### src/rtl/gpu_alu_pkg.sv
// Shared constants for the GPU ALU issue path: ALU opcodes, widths and issue FSM encoding.
package gpu_alu_pkg;

  localparam int unsigned CTRL_WIDTH = 2;
  localparam int unsigned DATA_WIDTH = 16;

  localparam logic [CTRL_WIDTH-1:0] ALU_ADD = 2'd0;
  localparam logic [CTRL_WIDTH-1:0] ALU_SUB = 2'd1;
  localparam logic [CTRL_WIDTH-1:0] ALU_SL  = 2'd2;
  localparam logic [CTRL_WIDTH-1:0] ALU_SR  = 2'd3;

  typedef enum logic [1:0] {
    ST_IDLE  = 2'd0,
    ST_DRIVE = 2'd1,
    ST_RESP  = 2'd2
  } state_t;

endpackage

### src/rtl/gpu_cmd_fifo.sv
// Synchronous command FIFO; flags derive from the registered occupancy count (no bypass).
module gpu_cmd_fifo #(
  parameter int unsigned WIDTH = 38,
  parameter int unsigned DEPTH = 4
) (
  input  logic                         clk,
  input  logic                         rst_n,
  input  logic                         push,
  input  logic [WIDTH-1:0]             wdata,
  input  logic                         pop,
  output logic [WIDTH-1:0]             rdata,
  output logic                         full,
  output logic                         empty,
  output logic [$clog2(DEPTH):0]       count
);

  localparam int unsigned PTR_W = $clog2(DEPTH);
  localparam int unsigned CNT_W = PTR_W + 1;

  logic [WIDTH-1:0] r_mem [DEPTH];
  logic [PTR_W-1:0] r_wr_ptr;
  logic [PTR_W-1:0] r_rd_ptr;
  logic [CNT_W-1:0] r_count;
  logic             w_do_push;
  logic             w_do_pop;

  assign full      = (r_count == CNT_W'(DEPTH));
  assign empty     = (r_count == '0);
  assign count     = r_count;
  assign rdata     = r_mem[r_rd_ptr];
  assign w_do_push = push && !full;
  assign w_do_pop  = pop && !empty;

  // Storage carries no reset; occupancy alone defines validity.
  always_ff @(posedge clk) begin
    if (w_do_push) r_mem[r_wr_ptr] <= wdata;
  end

  always_ff @(posedge clk or negedge rst_n) begin
    if (!rst_n) begin
      r_wr_ptr <= '0;
      r_rd_ptr <= '0;
      r_count  <= '0;
    end else begin
      if (w_do_push) r_wr_ptr <= r_wr_ptr + PTR_W'(1);
      if (w_do_pop)  r_rd_ptr <= r_rd_ptr + PTR_W'(1);
      case ({w_do_push, w_do_pop})
        2'b10:   r_count <= r_count + CNT_W'(1);
        2'b01:   r_count <= r_count - CNT_W'(1);
        default: r_count <= r_count;
      endcase
    end
  end

endmodule

### src/rtl/gpu_alu_issue.sv
// Issues buffered ALU commands onto registered operand/control lines and returns the
// captured result with its tag over a valid/ready response channel.
module gpu_alu_issue #(
  parameter int unsigned DATA_WIDTH = gpu_alu_pkg::DATA_WIDTH,
  parameter int unsigned CTRL_WIDTH = gpu_alu_pkg::CTRL_WIDTH,
  parameter int unsigned TAG_WIDTH  = 4,
  parameter int unsigned FIFO_DEPTH = 4
) (
  input  logic                  clk,
  input  logic                  rst_n,
  input  logic                  cmd_valid,
  output logic                  cmd_ready,
  input  logic [DATA_WIDTH-1:0] cmd_a,
  input  logic [DATA_WIDTH-1:0] cmd_b,
  input  logic [CTRL_WIDTH-1:0] cmd_op,
  input  logic [TAG_WIDTH-1:0]  cmd_tag,
  output logic [DATA_WIDTH-1:0] alu_inA,
  output logic [DATA_WIDTH-1:0] alu_inB,
  output logic [CTRL_WIDTH-1:0] alu_ctrl,
  input  logic [DATA_WIDTH-1:0] alu_out,
  output logic                  rsp_valid,
  input  logic                  rsp_ready,
  output logic [DATA_WIDTH-1:0] rsp_data,
  output logic [TAG_WIDTH-1:0]  rsp_tag,
  output logic                  busy
);
  import gpu_alu_pkg::*;

  localparam int unsigned ENTRY_W = 2 * DATA_WIDTH + CTRL_WIDTH + TAG_WIDTH;
  localparam int unsigned CNT_W   = $clog2(FIFO_DEPTH) + 1;

  state_t                r_state;
  state_t                w_state_nxt;
  logic [DATA_WIDTH-1:0] r_alu_a;
  logic [DATA_WIDTH-1:0] r_alu_b;
  logic [CTRL_WIDTH-1:0] r_alu_ctrl;
  logic [TAG_WIDTH-1:0]  r_tag;
  logic                  r_rsp_valid;
  logic [DATA_WIDTH-1:0] r_rsp_data;
  logic [TAG_WIDTH-1:0]  r_rsp_tag;
  logic                  r_busy;

  logic                  w_push;
  logic                  w_pop;
  logic                  w_full;
  logic                  w_empty;
  logic [CNT_W-1:0]      w_count;
  logic [CNT_W-1:0]      w_cnt_nxt;
  logic                  w_busy_nxt;
  logic [ENTRY_W-1:0]    w_wdata;
  logic [ENTRY_W-1:0]    w_rdata;
  logic [DATA_WIDTH-1:0] w_h_a;
  logic [DATA_WIDTH-1:0] w_h_b;
  logic [CTRL_WIDTH-1:0] w_h_op;
  logic [TAG_WIDTH-1:0]  w_h_tag;

  assign cmd_ready = !w_full;
  assign w_push    = cmd_valid && !w_full;
  assign w_wdata   = {cmd_a, cmd_b, cmd_op, cmd_tag};
  assign {w_h_a, w_h_b, w_h_op, w_h_tag} = w_rdata;

  gpu_cmd_fifo #(
    .WIDTH (ENTRY_W),
    .DEPTH (FIFO_DEPTH)
  ) u_fifo (
    .clk   (clk),
    .rst_n (rst_n),
    .push  (w_push),
    .wdata (w_wdata),
    .pop   (w_pop),
    .rdata (w_rdata),
    .full  (w_full),
    .empty (w_empty),
    .count (w_count)
  );

  // Next state and pop decision; a pop only ever happens on entry to DRIVE.
  always_comb begin
    w_state_nxt = r_state;
    w_pop       = 1'b0;
    case (r_state)
      ST_IDLE: begin
        if (!w_empty) begin
          w_pop       = 1'b1;
          w_state_nxt = ST_DRIVE;
        end
      end
      ST_DRIVE: w_state_nxt = ST_RESP;
      ST_RESP: begin
        if (rsp_ready) begin
          if (!w_empty) begin
            w_pop       = 1'b1;
            w_state_nxt = ST_DRIVE;
          end else begin
            w_state_nxt = ST_IDLE;
          end
        end
      end
      default: w_state_nxt = ST_IDLE;
    endcase
  end

  // busy is registered, so it looks ahead at next-cycle occupancy and state.
  always_comb begin
    w_cnt_nxt  = w_count + CNT_W'(w_push) - CNT_W'(w_pop);
    w_busy_nxt = (w_cnt_nxt != '0) || (w_state_nxt != ST_IDLE);
  end

  always_ff @(posedge clk or negedge rst_n) begin
    if (!rst_n) begin
      r_state     <= ST_IDLE;
      r_alu_a     <= '0;
      r_alu_b     <= '0;
      r_alu_ctrl  <= CTRL_WIDTH'(ALU_ADD);
      r_tag       <= '0;
      r_rsp_valid <= 1'b0;
      r_rsp_data  <= '0;
      r_rsp_tag   <= '0;
      r_busy      <= 1'b0;
    end else begin
      r_state <= w_state_nxt;
      r_busy  <= w_busy_nxt;
      if (w_pop) begin
        r_alu_a    <= w_h_a;
        r_alu_b    <= w_h_b;
        r_alu_ctrl <= w_h_op;
        r_tag      <= w_h_tag;
      end
      if (r_state == ST_DRIVE) begin
        r_rsp_valid <= 1'b1;
        r_rsp_data  <= alu_out;
        r_rsp_tag   <= r_tag;
      end else if ((r_state == ST_RESP) && rsp_ready) begin
        r_rsp_valid <= 1'b0;
      end
    end
  end

  assign alu_inA   = r_alu_a;
  assign alu_inB   = r_alu_b;
  assign alu_ctrl  = r_alu_ctrl;
  assign rsp_valid = r_rsp_valid;
  assign rsp_data  = r_rsp_data;
  assign rsp_tag   = r_rsp_tag;
  assign busy      = r_busy;

endmodule

### config.mk
export PLATFORM = asap7
export DESIGN_NAME = gpu_alu_issue
export DESIGN_NICKNAME = d
export VERILOG_FILES = /design/src/rtl/gpu_alu_pkg.sv /design/src/rtl/gpu_cmd_fifo.sv /design/src/rtl/gpu_alu_issue.sv
export SDC_FILE = /design/constraint.sdc
export NUM_CORES = 1
export LEC_CHECK = 0
export BUFFER_PORTS_ARGS = -buffer_cell BUFx4_ASAP7_75t_R
export CAP_MARGIN = 5
export CORE_MARGIN = 2
export CORE_UTILIZATION = 31
export CORNER = WC
export DETAILED_ROUTE_END_ITERATION = 10
export HOLD_SLACK_MARGIN = 10.0
export PLACE_DENSITY = 0.52
export SLEW_MARGIN = 20
export SYNTH_ARGS = -nofsm -noshare
export SYNTH_HDL_FRONTEND = slang
export SYNTH_SLANG_ARGS = --single-unit
### constraint.sdc
# times in ps, capacitances in fF
create_clock -name clk -period 370 [get_ports clk]
set_clock_uncertainty 10 [all_clocks]
set_input_delay 18.5 -clock clk [delete_from_list [all_inputs] [get_ports clk]]
set_output_delay 18.5 -clock clk [all_outputs]
set_load 2 [all_outputs]
# ---- Word-level counts from Yosys, hierarchy flattened
# Memory sizes are Yosys's and may differ from the RTL's. A register that Yosys moved wholly into a read port is not among the register bits.
# Index checks and enable logic that the tools add are counted.
dict set report word_totals {
  mem_count 1
  output_inout_bits 57
  in_bits 58
  ff_bits 31
  ram_bits 152
  rom_bits 0
  word_cells 46
  latch_bits 0
}
# memory depth word_bits read_ports rd_clocked_by_memory_dff wr line_no
set mem_list {}
lappend mem_list {u_fifo.r_mem 4 38 1 1 1 gpu_cmd_fifo.sv:20} ;# logic [WIDTH-1:0] r_mem [DEPTH];
dict set report classes {
  shifts 0
  multipliers 0
  n_div 0
  n_mux 12
  n_eq_ne 5
  addsub 6
  n_lt_le_gt_ge 0
  n_bitwise 0
  n_reduce_logical 14
}
# cell count
set ops {}
lappend ops {{$mux 1} 7}
lappend ops {{$pmux 2 s3} 1}
lappend ops {{$pmux 3 s2} 1}
lappend ops {{$reduce_bool 2->1} 3}
lappend ops {{$add 2x1->2 const B} 2}
lappend ops {{$eq 2x1->1 const B} 2}
lappend ops {{$eq 2x2->1 const B} 2}
lappend ops {{$logic_and 1x1->1} 4}
lappend ops {{$mux 2} 2}
lappend ops {{$add 3x1->3} 1}
lappend ops {{$add 3x1->3 const B} 1}
lappend ops {{$eq 3x3->1 const B} 1}
lappend ops {{$logic_not 1->1} 3}
lappend ops {{$logic_not 3->1} 1}
lappend ops {{$reduce_bool 3->1} 1}
lappend ops {{$sub 3x1->3} 1}
lappend ops {{$sub 3x1->3 const B} 1}
lappend ops {{$logic_not 2->1} 1}
lappend ops {{$pmux 1 s2} 1}
lappend ops {{$logic_or 1x1->1} 1}

# ---- Depth between registers and ports, before layout
# Gate-level depths: netlist (run 1).
dict set report logic_depth {
  word_depth 7
  ltp_mapped 8
  mapped_depth_nobuf 5
}

# ---- Hierarchy
# From an unflattened synthesis (run 1), not the netlist that was laid out.
dict set report hier_totals {
  hier_cells 1096
  hier_area_um2 146.821
}
# mod cells_each area_per_inst_um2 seq_area_each_um2 n_inst
set modules_own_cells {}
lappend modules_own_cells {gpu_cmd_fifo 835 107.644 46.977 1}
lappend modules_own_cells {gpu_alu_issue 261 39.176 23.503 1}

# ---- Worst setup path before layout (run 1)
# OpenSTA, ideal clock, no wires.
dict set report synth_path {
  kind {reg-to-reg}
  startpoint {reg u_fifo.r_wr_ptr[1]}
  endpoint {mem u_fifo.r_mem[0][25]}
  path_slack_ps -7.8
  arrival_ps 339.7
  stages_incl_launch_ff 9
  period_less_slack_ps 377.8
  path_buffers 4
  required_time_ps 331.9
  setup_ps 28.1
  cell_sequence {DFFASRHQNx1 > BUFx6f > AND2x2 > OA211x2 > BUFx3 > BUFx12f > BUFx12f > NOR2x1 > AO21x2}
}
# item line_no
set synth_rtl {}
lappend synth_rtl {{start, declared} gpu_cmd_fifo.sv:21} ;# logic [PTR_W-1:0] r_wr_ptr;
lappend synth_rtl {{start signal, assigned} gpu_cmd_fifo.sv:45} ;# if (w_do_push) r_wr_ptr <= r_wr_ptr + PTR_W'(1);
lappend synth_rtl {{end, declared} gpu_cmd_fifo.sv:20}
# Straight into the memory's write port.

# ---- Final worst setup path (run 1)
dict set report layout_path {
  startpoint {reg u_fifo.r_count[1], in the netlist u_fifo.count[1]}
  endpoint {mem u_fifo.r_mem[1][20]}
}
dict set report layout_via {
  elab_chain_cells 6
}
# item line_no
set layout_rtl {}
lappend layout_rtl {{start, declared} gpu_cmd_fifo.sv:23} ;# logic [CNT_W-1:0] r_count;
lappend layout_rtl {{start signal, assigned} gpu_cmd_fifo.sv:48} ;# 2'b10: r_count <= r_count + CNT_W'(1);
lappend layout_rtl {{start signal, assigned} gpu_cmd_fifo.sv:49} ;# 2'b01: r_count <= r_count - CNT_W'(1);
lappend layout_rtl {{start signal, assigned} gpu_cmd_fifo.sv:50} ;# default: r_count <= r_count;
lappend layout_rtl {{$eq 3x3->1 *} gpu_cmd_fifo.sv:27} ;# assign full = (r_count == CNT_W'(DEPTH));
lappend layout_rtl {{$logic_not 1->1 *} {gpu_cmd_fifo.sv:31, gpu_alu_issue.sv:58}}
lappend layout_rtl {{$logic_and 1x1->1} gpu_alu_issue.sv:58} ;# assign w_push = cmd_valid && !w_full;
lappend layout_rtl {{$logic_and 1x1->1 *} gpu_cmd_fifo.sv:31} ;# assign w_do_push = push && !full;
lappend layout_rtl {{$mux 1 *} gpu_cmd_fifo.sv:36} ;# if (w_do_push) r_mem[r_wr_ptr] <= wdata;
lappend layout_rtl {{$mux 1 (implied by the code) *} gpu_cmd_fifo.sv:36}
# Mark *: on every way between the ends. The rest lies on a longest branch, timed or not.

==> impl_metrics.json, run 1 <==
{
  "via_per_inst": 6.58,
  "worst_pin_slew_ps": 224,
  "hold-path-cell-count": 5,
  "powerDensity_mw_per_mm2": 18000,
  "hold_violations": 0,
  "cts_tree": "built",
  "wl_per_cell_microns": 2.16,
  "final.setup.tns_ps": -250,
  "internal_power_w": 0.00226,
  "netlist_area_sq_um": 145,
  "critPathArrivalTime_ps": 461,
  "start_kind": "flop",
  "dp_slack_ps": -14.1,
  "min_period_over_period_pct": 103,
  "synth_seq_area_share_pct": 48.7,
  "numPortBuffers": 114,
  "swShare_pct": 32.8,
  "crit_path_end_kind": "flop",
  "p_clk_share_pct": 13.9,
  "cts_buffers": 15,
  "final_nets": 1530,
  "syn_to_final_growth_pct": 29.7,
  "yosys_register_bits": 221,
  "path_clk_slew_ps": 27,
  "drt-initial-drc-count": 236,
  "postLayoutCellArea_sq_um": 188,
  "r2r_cells": 5,
  "hold_end": "rsp_data[12]",
  "p_comb_share_pct": 50.0,
  "dr.pass1.iters": 4,
  "violations": "negative setup slack",
  "irDropWorstVdd_mv": 5.98,
  "total_power_w": 0.00337,
  "htreeDepth": 1,
  "max_freq_ghz": 2.64,
  "slew_viol_final": 0,
  "synth-main-ff-cell": "DFFHQNx1",
  "synthCells": 1101,
  "clk_latency_ps": 119,
  "period_minus_slack_ps": 379,
  "cts.sinks": 221,
  "wirelength_microns": 3540,
  "worstHoldStart": "alu_out[12]",
  "core_area_sq_um": 458,
  "start_util_pct": 31.5,
  "ys_types": 26,
  "outcome": "finished, violations left",
  "layout-drive-gt1-share_pct": 40.1,
  "place_hpwl_microns": 2220,
  "r2r_end": "u_fifo.r_mem[1][20]",
  "cts_root_buf": "BUFx8",
  "grt_overflow": 0,
  "dieArea_sq_um": 655,
  "r2r_slack_ps": -9,
  "setup_violations": 97,
  "vias": 10800,
  "grt_pass1_vias": 9698,
  "p_switching_w": 0.00111,
  "dp.cells": 1413,
  "grt_pass1_wl_microns": 5210,
  "worstReg2RegStart": "u_fifo.count[1]",
  "n_antenna_cell": 0,
  "pin_count": 115,
  "drv_cap": 0,
  "antenna_left": 0,
  "num_rows": 79,
  "path_class": "flop to flop",
  "grt_max_degree": 41,
  "fin_cells": 1638,
  "die_w_microns": 25.6,
  "setup_ws_ps": -9.50,
  "fill_cells": 2317,
  "async_flop_share_pct": 31.2,
  "p_leak_nw": 2180,
  "max-slew-margin-rel_pct": 29.9,
  "worst-path-max-fanout": 29,
  "place.gp.congestion": 0.538,
  "worstPathRequired_ps": 452,
  "yosysWarnings": 1,
  "die_y_microns": 25.6,
  "synth.avg_cell_area_sq_um": 0.131,
  "cts.path.max_buffers": 3,
  "place_area_sq_um": 162,
  "hold_path_class": "input pin to flop",
  "seq_power_share_pct": 36.0,
  "gr-usage-all-layers_pct": 6.12,
  "drc": 0,
  "rsz0062_at_grt": "true"
}
-- layout by cell type, fill, tap and decap left out --
cell / synthesis / layout
AND2x2: 2 / 2
AND3x1: 94 / 94
AO21x1: 137 / 137
AO21x2: 33 / 33
AOI22x1: 1 / 1
BUFx10: 0 / 3
BUFx12f: 4 / 16
BUFx16f: 0 / 12
BUFx2: 47 / 190
BUFx24: 0 / 2
BUFx3: 18 / 16
BUFx4: 0 / 113
BUFx4f: 3 / 6
BUFx5: 0 / 3
BUFx6f: 12 / 27
BUFx8: 0 / 4
DFFASRHQNx1: 69 / 69
DFFHQNx1: 152 / 152
INVx1: 182 / 179
INVx2: 1 / 4
INVx3: 0 / 3
NAND2x1: 79 / 77
NAND2x2: 2 / 4
NAND3x2: 0 / 1
NOR2x1: 78 / 60
NOR2x2: 0 / 18
OA211x2: 80 / 80
OA21x2: 47 / 47
OAI21x1: 2 / 2
OR2x2: 2 / 2
OR3x1: 45 / 45
OR4x1: 2 / 2
TIEHIx1: 1 / 69
XNOR2x2: 7 / 7
-- power groups by stage --
stage	combinational (W)	sequential [W]	clock [W]
after floorplan	0.00127	0.00121	0
after global routing	0.00178	0.00123	0.000493
after global placement	0.00154	0.00123	0
final	0.00169	0.00122	0.000470
after CTS	0.00161	0.00121	0.000477
after detailed placement	0.00154	0.00123	0
-- cell families after synthesis --
| logic type | count (synthesis) | share of synthesized area, % |
|---|---|---|
| other | 1 | 0.0303 |
| xor gates and xnor gates | 7 | 0.777 |
| AOI/OAI and AO/OA | 300 | 20.7 |
| DFF | 221 | 48.7 |
| and+or+nand+nor | 305 | 18.6 |
| buffers and inverters | 267 | 11.2 |
-- worst max-delay path by stage --
stage	from	endpoint	slack, ps	cells after the start
after floorplan	u_fifo.r_wr_ptr[1]	u_fifo.r_mem[0][25]	-3	8
after global placement	u_fifo.count[2]	u_fifo.count[0]	-10	5
after detailed placement	u_fifo.count[2]	u_fifo.count[0]	-14	5
after CTS	u_fifo.r_wr_ptr[1]	u_fifo.r_mem[3][18]	-4	6
after global routing	u_fifo.count[1]	u_fifo.r_mem[1][20]	-23	5
final	u_fifo.count[1]	u_fifo.r_mem[1][20]	-9	5
-- registers in the layout, indices dropped and copies added, names as in the netlist --
signal,count
u_fifo.r_rd_ptr,2
alu_ctrl,2
r_state,2
r_tag,4
busy,1
rsp_valid,1
u_fifo.count,3
u_fifo.r_mem,152
alu_inB,16
alu_inA,16
rsp_data,16
u_fifo.r_wr_ptr,2
rsp_tag,4
-- critical path: stages (launching register included) --
cell,delay (ps)
DFFASRHQNx1,114
NAND2x2,40
OA211x2,65
BUFx12f,41
AND3x1,43
AO21x1,25
-- Yosys cell counts (3+ instances only) --
| cell | count | area share [%] |
|---|---|---|
| AO21x1 | 137 | 8.3 |
| AND3x1 | 94 | 5.7 |
| BUFx3 | 18 | 1.1 |
| BUFx12f | 4 | 0.73 |
| AO21x2 | 33 | 2.3 |
| NAND2x1 | 79 | 4.8 |
| BUFx6f | 12 | 1.2 |
| OA211x2 | 80 | 6.5 |
| INVx1 | 182 | 5.5 |
| OR3x1 | 45 | 2.7 |
| BUFx2 | 47 | 2.4 |
| NOR2x1 | 78 | 4.7 |
| DFFHQNx1 | 152 | 31 |
| XNOR2x2 | 7 | 0.78 |
| OA21x2 | 47 | 3.3 |
| DFFASRHQNx1 | 69 | 18 |
| BUFx4f | 3 | 0.24 |
-- layout make-up --
class | instances | area (sq um) | share of cell area (%)
Clock buffer | 22 | 6.02 | 3.21
Clock inverter | 3 | 0.204 | 0.109
Inverter | 183 | 8.08 | 4.31
Multi-Input combinational cell | 612 | 59.2 | 31.6
Sequential cell | 221 | 70.5 | 37.6
Tap cell | 158 | 4.61 | 2.46
Tie cell | 69 | 3.02 | 1.61
Timing Repair Buffer | 370 | 36.0 | 19.2
-- per-stage QoR --
step	hold WS [ps]	utilization, %
6_report	18.3	40.9
5_1_grt	13.8	40.9
3_5_place_dp	42.2	35.3
4_1_cts	14.8	39.8
2_1_floorplan	-19.7	-
3_3_place_gp	42.4	35.3
-- layer usage --
layer / routed length (microns) / track usage [%]
M3: 1620 / 11.9
M7: 0 / 0
M4: 283 / 1.40
M2: 1550 / 15.2
M5: 89 / 1.33
M6: 0 / 0
-- repair_timing --
action | 4_1_cts | 5_1_grt
setup endpoints to repair | 160 | 197
gates resized for setup | 31 | 69
gates cloned | 2 | 9
hold endpoints to repair | 243 | 0
hold buffers | 172 | 0
pin swaps | 5 | 11
setup buffers | 9 | 8
No activity file was read; power rests on OpenSTA's default activity.
==> run 2: changes to the inputs <==
Settings changed: CORE_MARGIN 2 to default.
==> run 2 against run 1 <==
Compared with the run above:
- non-clock buffer count fell by 11
- utilization fell by 0.59 points
- final cell count fell by 0.67%
- sequential share of layout area rose by 0.46 points
- combinational power barely moved
- sequential power barely moved
- flip-flop and latch count did not move
- the flow still finishes with violations (negative setup slack)
- clock-buffer cell count fell by 1
==> impl_metrics.json, run 2 (same netlist as run 1, synthesis figures left out) <==
{
  "r2r_cells": 7,
  "cp_top_family": "buffers and inverters",
  "dr.pass1.iters": 3,
  "drc": 0,
  "hold_path_class": "input pin to flop",
  "worstReg2RegStart": "u_fifo.count[0]",
  "place_area_sq_um": 162,
  "wl_m4_microns": 226,
  "die_y_microns": 23.6,
  "layout_commonest_cell": "BUFx2",
  "r2r_end": "u_fifo.r_mem[0][25]",
  "syn_to_final_growth_pct": 28.2,
  "worst-path-max-fanout": 14,
  "irDropWorstVdd_mv": 5.29,
  "via_per_inst": 6.40,
  "place_hpwl_microns": 2150,
  "cts.path.max_buffers": 3,
  "wl_m2_microns": 1450,
  "largest_reg_flops": 152,
  "start_kind": "flop",
  "p_leak_nw": 2130,
  "drv_cap": 0,
  "core_area_sq_um": 460,
  "violations": "negative setup slack",
  "wirelength_microns": 3330,
  "htreeDepth": 1,
  "post-route-util_pct": 40.3,
  "antenna_left": 0,
  "numPortBuffers": 114,
  "clk_latency_ps": 116,
  "worstHoldStart": "alu_out[12]",
  "grt_max_degree": 46,
  "max-slew-margin-rel_pct": 49.5,
  "regMostFlops": "u_fifo.r_mem",
  "path_class": "flop to flop",
  "dr_wl_m3_microns": 1570,
  "critPathArrivalTime_ps": 481,
  "setup_violations": 146,
  "slew_viol_final": 0,
  "grt_pass1_vias": 9582,
  "rsz0062_at_grt": "true",
  "vias": 10400,
  "layout-drive-gt1-share_pct": 38.2,
  "min_period_over_period_pct": 104,
  "path_cells": "BUFx3, NAND2x2, BUFx3, OA211x2, BUFx6f, NOR2x1, AO21x2",
  "r2r_slack_ps": -16,
  "cp_num_cells": 7,
  "worst_pin_slew_ps": 162,
  "cp_num_buf_inv": 3,
  "hold-path-cell-count": 5,
  "powerDensity_mw_per_mm2": 18000,
  "start_util_pct": 31.5,
  "hold_violations": 0,
  "die_w_microns": 23.6,
  "dieArea_sq_um": 557,
  "worstPathRequired_ps": 465,
  "final_cell_mix": "BUFx2 (185), INVx1 (180), DFFHQNx1 (152)",
  "max_freq_ghz": 2.59,
  "cpMostUsedCell": "BUFx3",
  "hold_end": "rsp_data[12]",
  "cts_tree": "built",
  "cts_buffers": 15,
  "pin_count": 115,
  "crit_path_end_kind": "flop",
  "critPathSlowestCell": "DFFASRHQNx1",
  "cts.sinks": 221,
  "period_minus_slack_ps": 386,
  "postLayoutCellArea_sq_um": 185,
  "gr-usage-all-layers_pct": 6.98,
  "num_rows": 79,
  "final_nets": 1519,
  "cts_root_buf": "BUFx8",
  "grt_pass1_wl_microns": 5050,
  "wl_per_cell_microns": 2.05,
  "cp_slowest_stage_delay_ps": 93,
  "n_antenna_cell": 0,
  "setup_ws_ps": -16.0,
  "path_clk_slew_ps": 23,
  "drt-initial-drc-count": 206,
  "grt_overflow": 0,
  "place.gp.congestion": 0.530,
  "outcome": "finished, violations left"
}
==> run 2: worst min-delay path, cell delays in order <==
cell and delay [ps]:
BUFx2 19, BUFx4 30, BUFx2 24, OR3x1 21, OA21x2 25
==> run 2: how the worst max path moves through the flow <==
stage	endpoint	slack [ps]	from
floorplan	u_fifo.r_mem[0][25]	-3	u_fifo.r_wr_ptr[1]
global placement	u_fifo.r_mem[2][34]	-3	u_fifo.count[0]
CTS	cmd_ready	-17	u_fifo.count[1]
global route	u_fifo.r_mem[1][10]	-29	u_fifo.count[0]
finish	u_fifo.r_mem[0][25]	-16	u_fifo.count[0]
detailed placement	u_fifo.count[0]	-3	u_fifo.count[1]
==> run 2: metal layers <==
layer / up-vias / part of all wire, % / global-route usage [%]
M7: - / 0 / 0
M6: 0 / 0 / 0
M5: 0 / 2.6 / 1.47
M4: 76 / 6.8 / 1.44
M3: 385 / 47 / 14.3
M2: 5732 / 43 / 16.7
M1: 4216 / - / -
==> run 2: cell type report <==
class / instances / area [sq um]
tie cells: 69 / 3.02
repair buffers: 359 / 34.9
well taps: 158 / 4.61
inverters: 183 / 8.08
clock inverters: 4 / 0.554
flip-flops and latches: 221 / 70.5
multi-input cells: 612 / 58.0
clock buffers: 21 / 5.70
fillers: 2278 / 274
==> run 2: power by group <==
part / total (W) / switching (W) / leakage [nW] / internal, W
logic: 0.00167 / 0.000744 / 1370 / 0.000927
registers: 0.00121 / 0.000145 / 629 / 0.00106
clock network: 0.000462 / 0.000203 / 129 / 0.000259
==> run 2: timing repair <==
action	CTS	global route
endpoints found under the setup margin	61	194
gates resized for setup	24	39
hold buffers	173	0
hold endpoints to repair	243	0
gates cloned	0	6
setup buffers	7	4
pin swaps	6	7
==> run 2: stage by stage <==
step,setup TNS (ps),power (W),setup WS [ps],cells,hold WS [ps]
6_report,-1239,0.00334,-16.0,1627,18.6
3_3_place_gp,-21.2,0.00277,-2.52,1412,34.8
3_5_place_dp,-20.1,0.00278,-3.35,1412,35.2
2_1_floorplan,-31.3,0.00247,-3.13,1169,-19.7
5_1_grt,-3401,0.00347,-28.6,1627,12.1
4_1_cts,-1279,0.00331,-17.2,1617,14.5
==> run 3: changes to the inputs <==
--- a/config.mk
+++ b/config.mk
@@ -11,2 +11,3 @@
 export CORNER = WC
+export CTS_CLUSTER_DIAMETER = 40
 export DETAILED_ROUTE_END_ITERATION = 10
@@ -14,2 +15,3 @@
 export PLACE_DENSITY = 0.52
+export SKIP_CTS_REPAIR_TIMING = 1
 export SLEW_MARGIN = 20
==> constraint.sdc (replaced) <==
# times in ps, capacitances in fF
create_clock -name clk -period 370 [get_ports clk]
set_clock_uncertainty 10 [all_clocks]
set_input_delay 74 -clock clk [delete_from_list [all_inputs] [get_ports clk]]
set_output_delay 74 -clock clk [all_outputs]
set_load 2 [all_outputs]
==> run 3 against run 2 <==
Compared with the run above:
- the flow still finishes with violations (negative setup slack)
- total power rose by 1.2%
- cell area fell by 2.8%
- non-clock buffer count shrank 89
- critical path type is now flop to output port
==> impl_metrics.json, run 3 (same netlist as run 1, synthesis figures left out) <==
{
  "wl_m4_microns": 294,
  "cts_tree": "built",
  "cts.sinks": 221,
  "syn_to_final_growth_pct": 24.6,
  "n_antenna_cell": 0,
  "worst-path-max-fanout": 3,
  "min_period_over_period_pct": 118,
  "outcome": "finished, violations left",
  "cp_slowest_stage_delay_ps": 114,
  "core_area_sq_um": 460,
  "max_freq_ghz": 2.29,
  "path_clk_slew_ps": 25,
  "layout-drive-gt1-share_pct": 34.6,
  "start_util_pct": 31.5,
  "wl_m2_microns": 1500,
  "path_cells": "NAND2x2, BUFx6f, OR2x2, BUFx6f",
  "hold_violations": 0,
  "grt_max_degree": 31,
  "irDropWorstVdd_mv": 6.02,
  "crit_path_end_kind": "output port",
  "rsz0062_at_grt": "true",
  "worstHoldStart": "cmd_b[13]",
  "r2r_cells": 7,
  "clk_latency_ps": 118,
  "cts.path.max_buffers": 3,
  "cpMostUsedCell": "BUFx6f",
  "period_minus_slack_ps": 437,
  "critPathSlowestCell": "DFFASRHQNx1",
  "dr.pass1.iters": 3,
  "path_class": "flop to output port",
  "layout_commonest_cell": "INVx1",
  "drv_cap": 0,
  "drt-initial-drc-count": 221,
  "num_rows": 79,
  "grt_pass1_wl_microns": 4800,
  "htreeDepth": 1,
  "regMostFlops": "u_fifo.r_mem",
  "r2r_end": "u_fifo.r_mem[1][29]",
  "final_nets": 1430,
  "pin_count": 115,
  "fill_cells": 2241,
  "worstPathRequired_ps": 286,
  "violations": "negative setup slack",
  "numPortBuffers": 114,
  "place_hpwl_microns": 2180,
  "antenna_left": 0,
  "dr_wl_m3_microns": 1620,
  "grt_pass1_vias": 8651,
  "slew_viol_final": 0,
  "wirelength_microns": 3490,
  "worst_pin_slew_ps": 221,
  "hold_end": "u_fifo.r_mem[0][19]",
  "setup_ws_ps": -67.3,
  "start_kind": "flop",
  "powerDensity_mw_per_mm2": 18800,
  "wl_per_cell_microns": 2.27,
  "worstReg2RegStart": "u_fifo.count[1]",
  "die_w_microns": 23.6,
  "vias": 10300,
  "place.gp.congestion": 0.532,
  "dieArea_sq_um": 557,
  "p_leak_nw": 2060,
  "critPathArrivalTime_ps": 353,
  "gr-usage-all-layers_pct": 6.72,
  "total_power_w": 0.00338,
  "final.setup.tns_ps": -5740,
  "final_cell_mix": "INVx1 (179), DFFHQNx1 (152), AO21x1 (137)",
  "cts_buffers": 15,
  "drc": 0,
  "r2r_slack_ps": -67,
  "largest_reg_flops": 152,
  "max-slew-margin-rel_pct": 31.1,
  "via_per_inst": 6.71,
  "die_y_microns": 23.6,
  "setup_violations": 188,
  "grt_overflow": 0,
  "hold_path_class": "input pin to flop",
  "hold-path-cell-count": 3,
  "cts_root_buf": "BUFx8"
}
==> run 3: metal layers <==
metal  GRT usage (%)  vias to the layer above  share of wire (%)
M1                 -                     4039                  -
M2              17.1                     5741                 43
M3              12.9                      472                 46
M4              1.50                       72                8.4
M5              1.44                        0                2.1
M6                 0                        0                  0
M7                 0                        -                  0
==> run 3: worst max-delay path: cells and delay by family, from the launching register on <==
| kind | cells | cell delay (ps) |
|---|---|---|
| buffers and inverters | 2 | 57 |
| flip-flops | 1 | 114 |
| AND/OR/NAND/NOR | 2 | 65 |
==> run 3: power breakdown <==
group / total [W] / internal (W) / switching (W) / leakage, nW
Combinational: 0.00171 / 0.000950 / 0.000762 / 1310
Clock: 0.000456 / 0.000255 / 0.000201 / 126
Sequential: 0.00121 / 0.00106 / 0.000149 / 629
Total: 0.00338 / 0.00227 / 0.00111 / 2060
==> run 3: layout make-up <==
class                           count  area [sq um]  share of cell area, %
Multi-Input combinational cell    612          58.2                   32.3
Clock inverter                      3         0.510                  0.283
Sequential cell                   221          70.5                   39.1
Tie cell                           69          3.02                   1.68
Inverter                          183          8.09                   4.49
Tap cell                          158          4.61                   2.56
Timing Repair Buffer              270          29.5                   16.4
Clock buffer                       22          5.70                   3.17
==> run 3: per-stage QoR <==
| stage | cell area [sq um] | setup slack (ps) | hold WS [ps] | std cells | utilization, % |
|---|---|---|---|---|---|
| 2_1_floorplan | 148 | -3.13 | 35.8 | 1169 | - |
| 3_3_place_gp | 162 | -5.76 | 78.8 | 1417 | 35.3 |
| 3_5_place_dp | 162 | -6.49 | 80.2 | 1417 | 35.3 |
| 4_1_cts | 168 | -103 | -33.3 | 1442 | 36.6 |
| 5_1_grt | 180 | -85.1 | 15.7 | 1538 | 39.2 |
| 6_report | 180 | -67.3 | 20.4 | 1538 | 39.2 |
==> run 3: how the worst max path moves through the flow <==
stage	start	end	depth (start not counted)
after global placement	u_fifo.count[0]	u_fifo.r_mem[2][2]	5
after floorplan	u_fifo.r_wr_ptr[1]	u_fifo.r_mem[0][25]	8
after global routing	u_fifo.count[1]	cmd_ready	4
final	u_fifo.count[1]	cmd_ready	4
after detailed placement	u_fifo.count[0]	u_fifo.r_mem[2][2]	5
after CTS	u_fifo.count[0]	cmd_ready	4
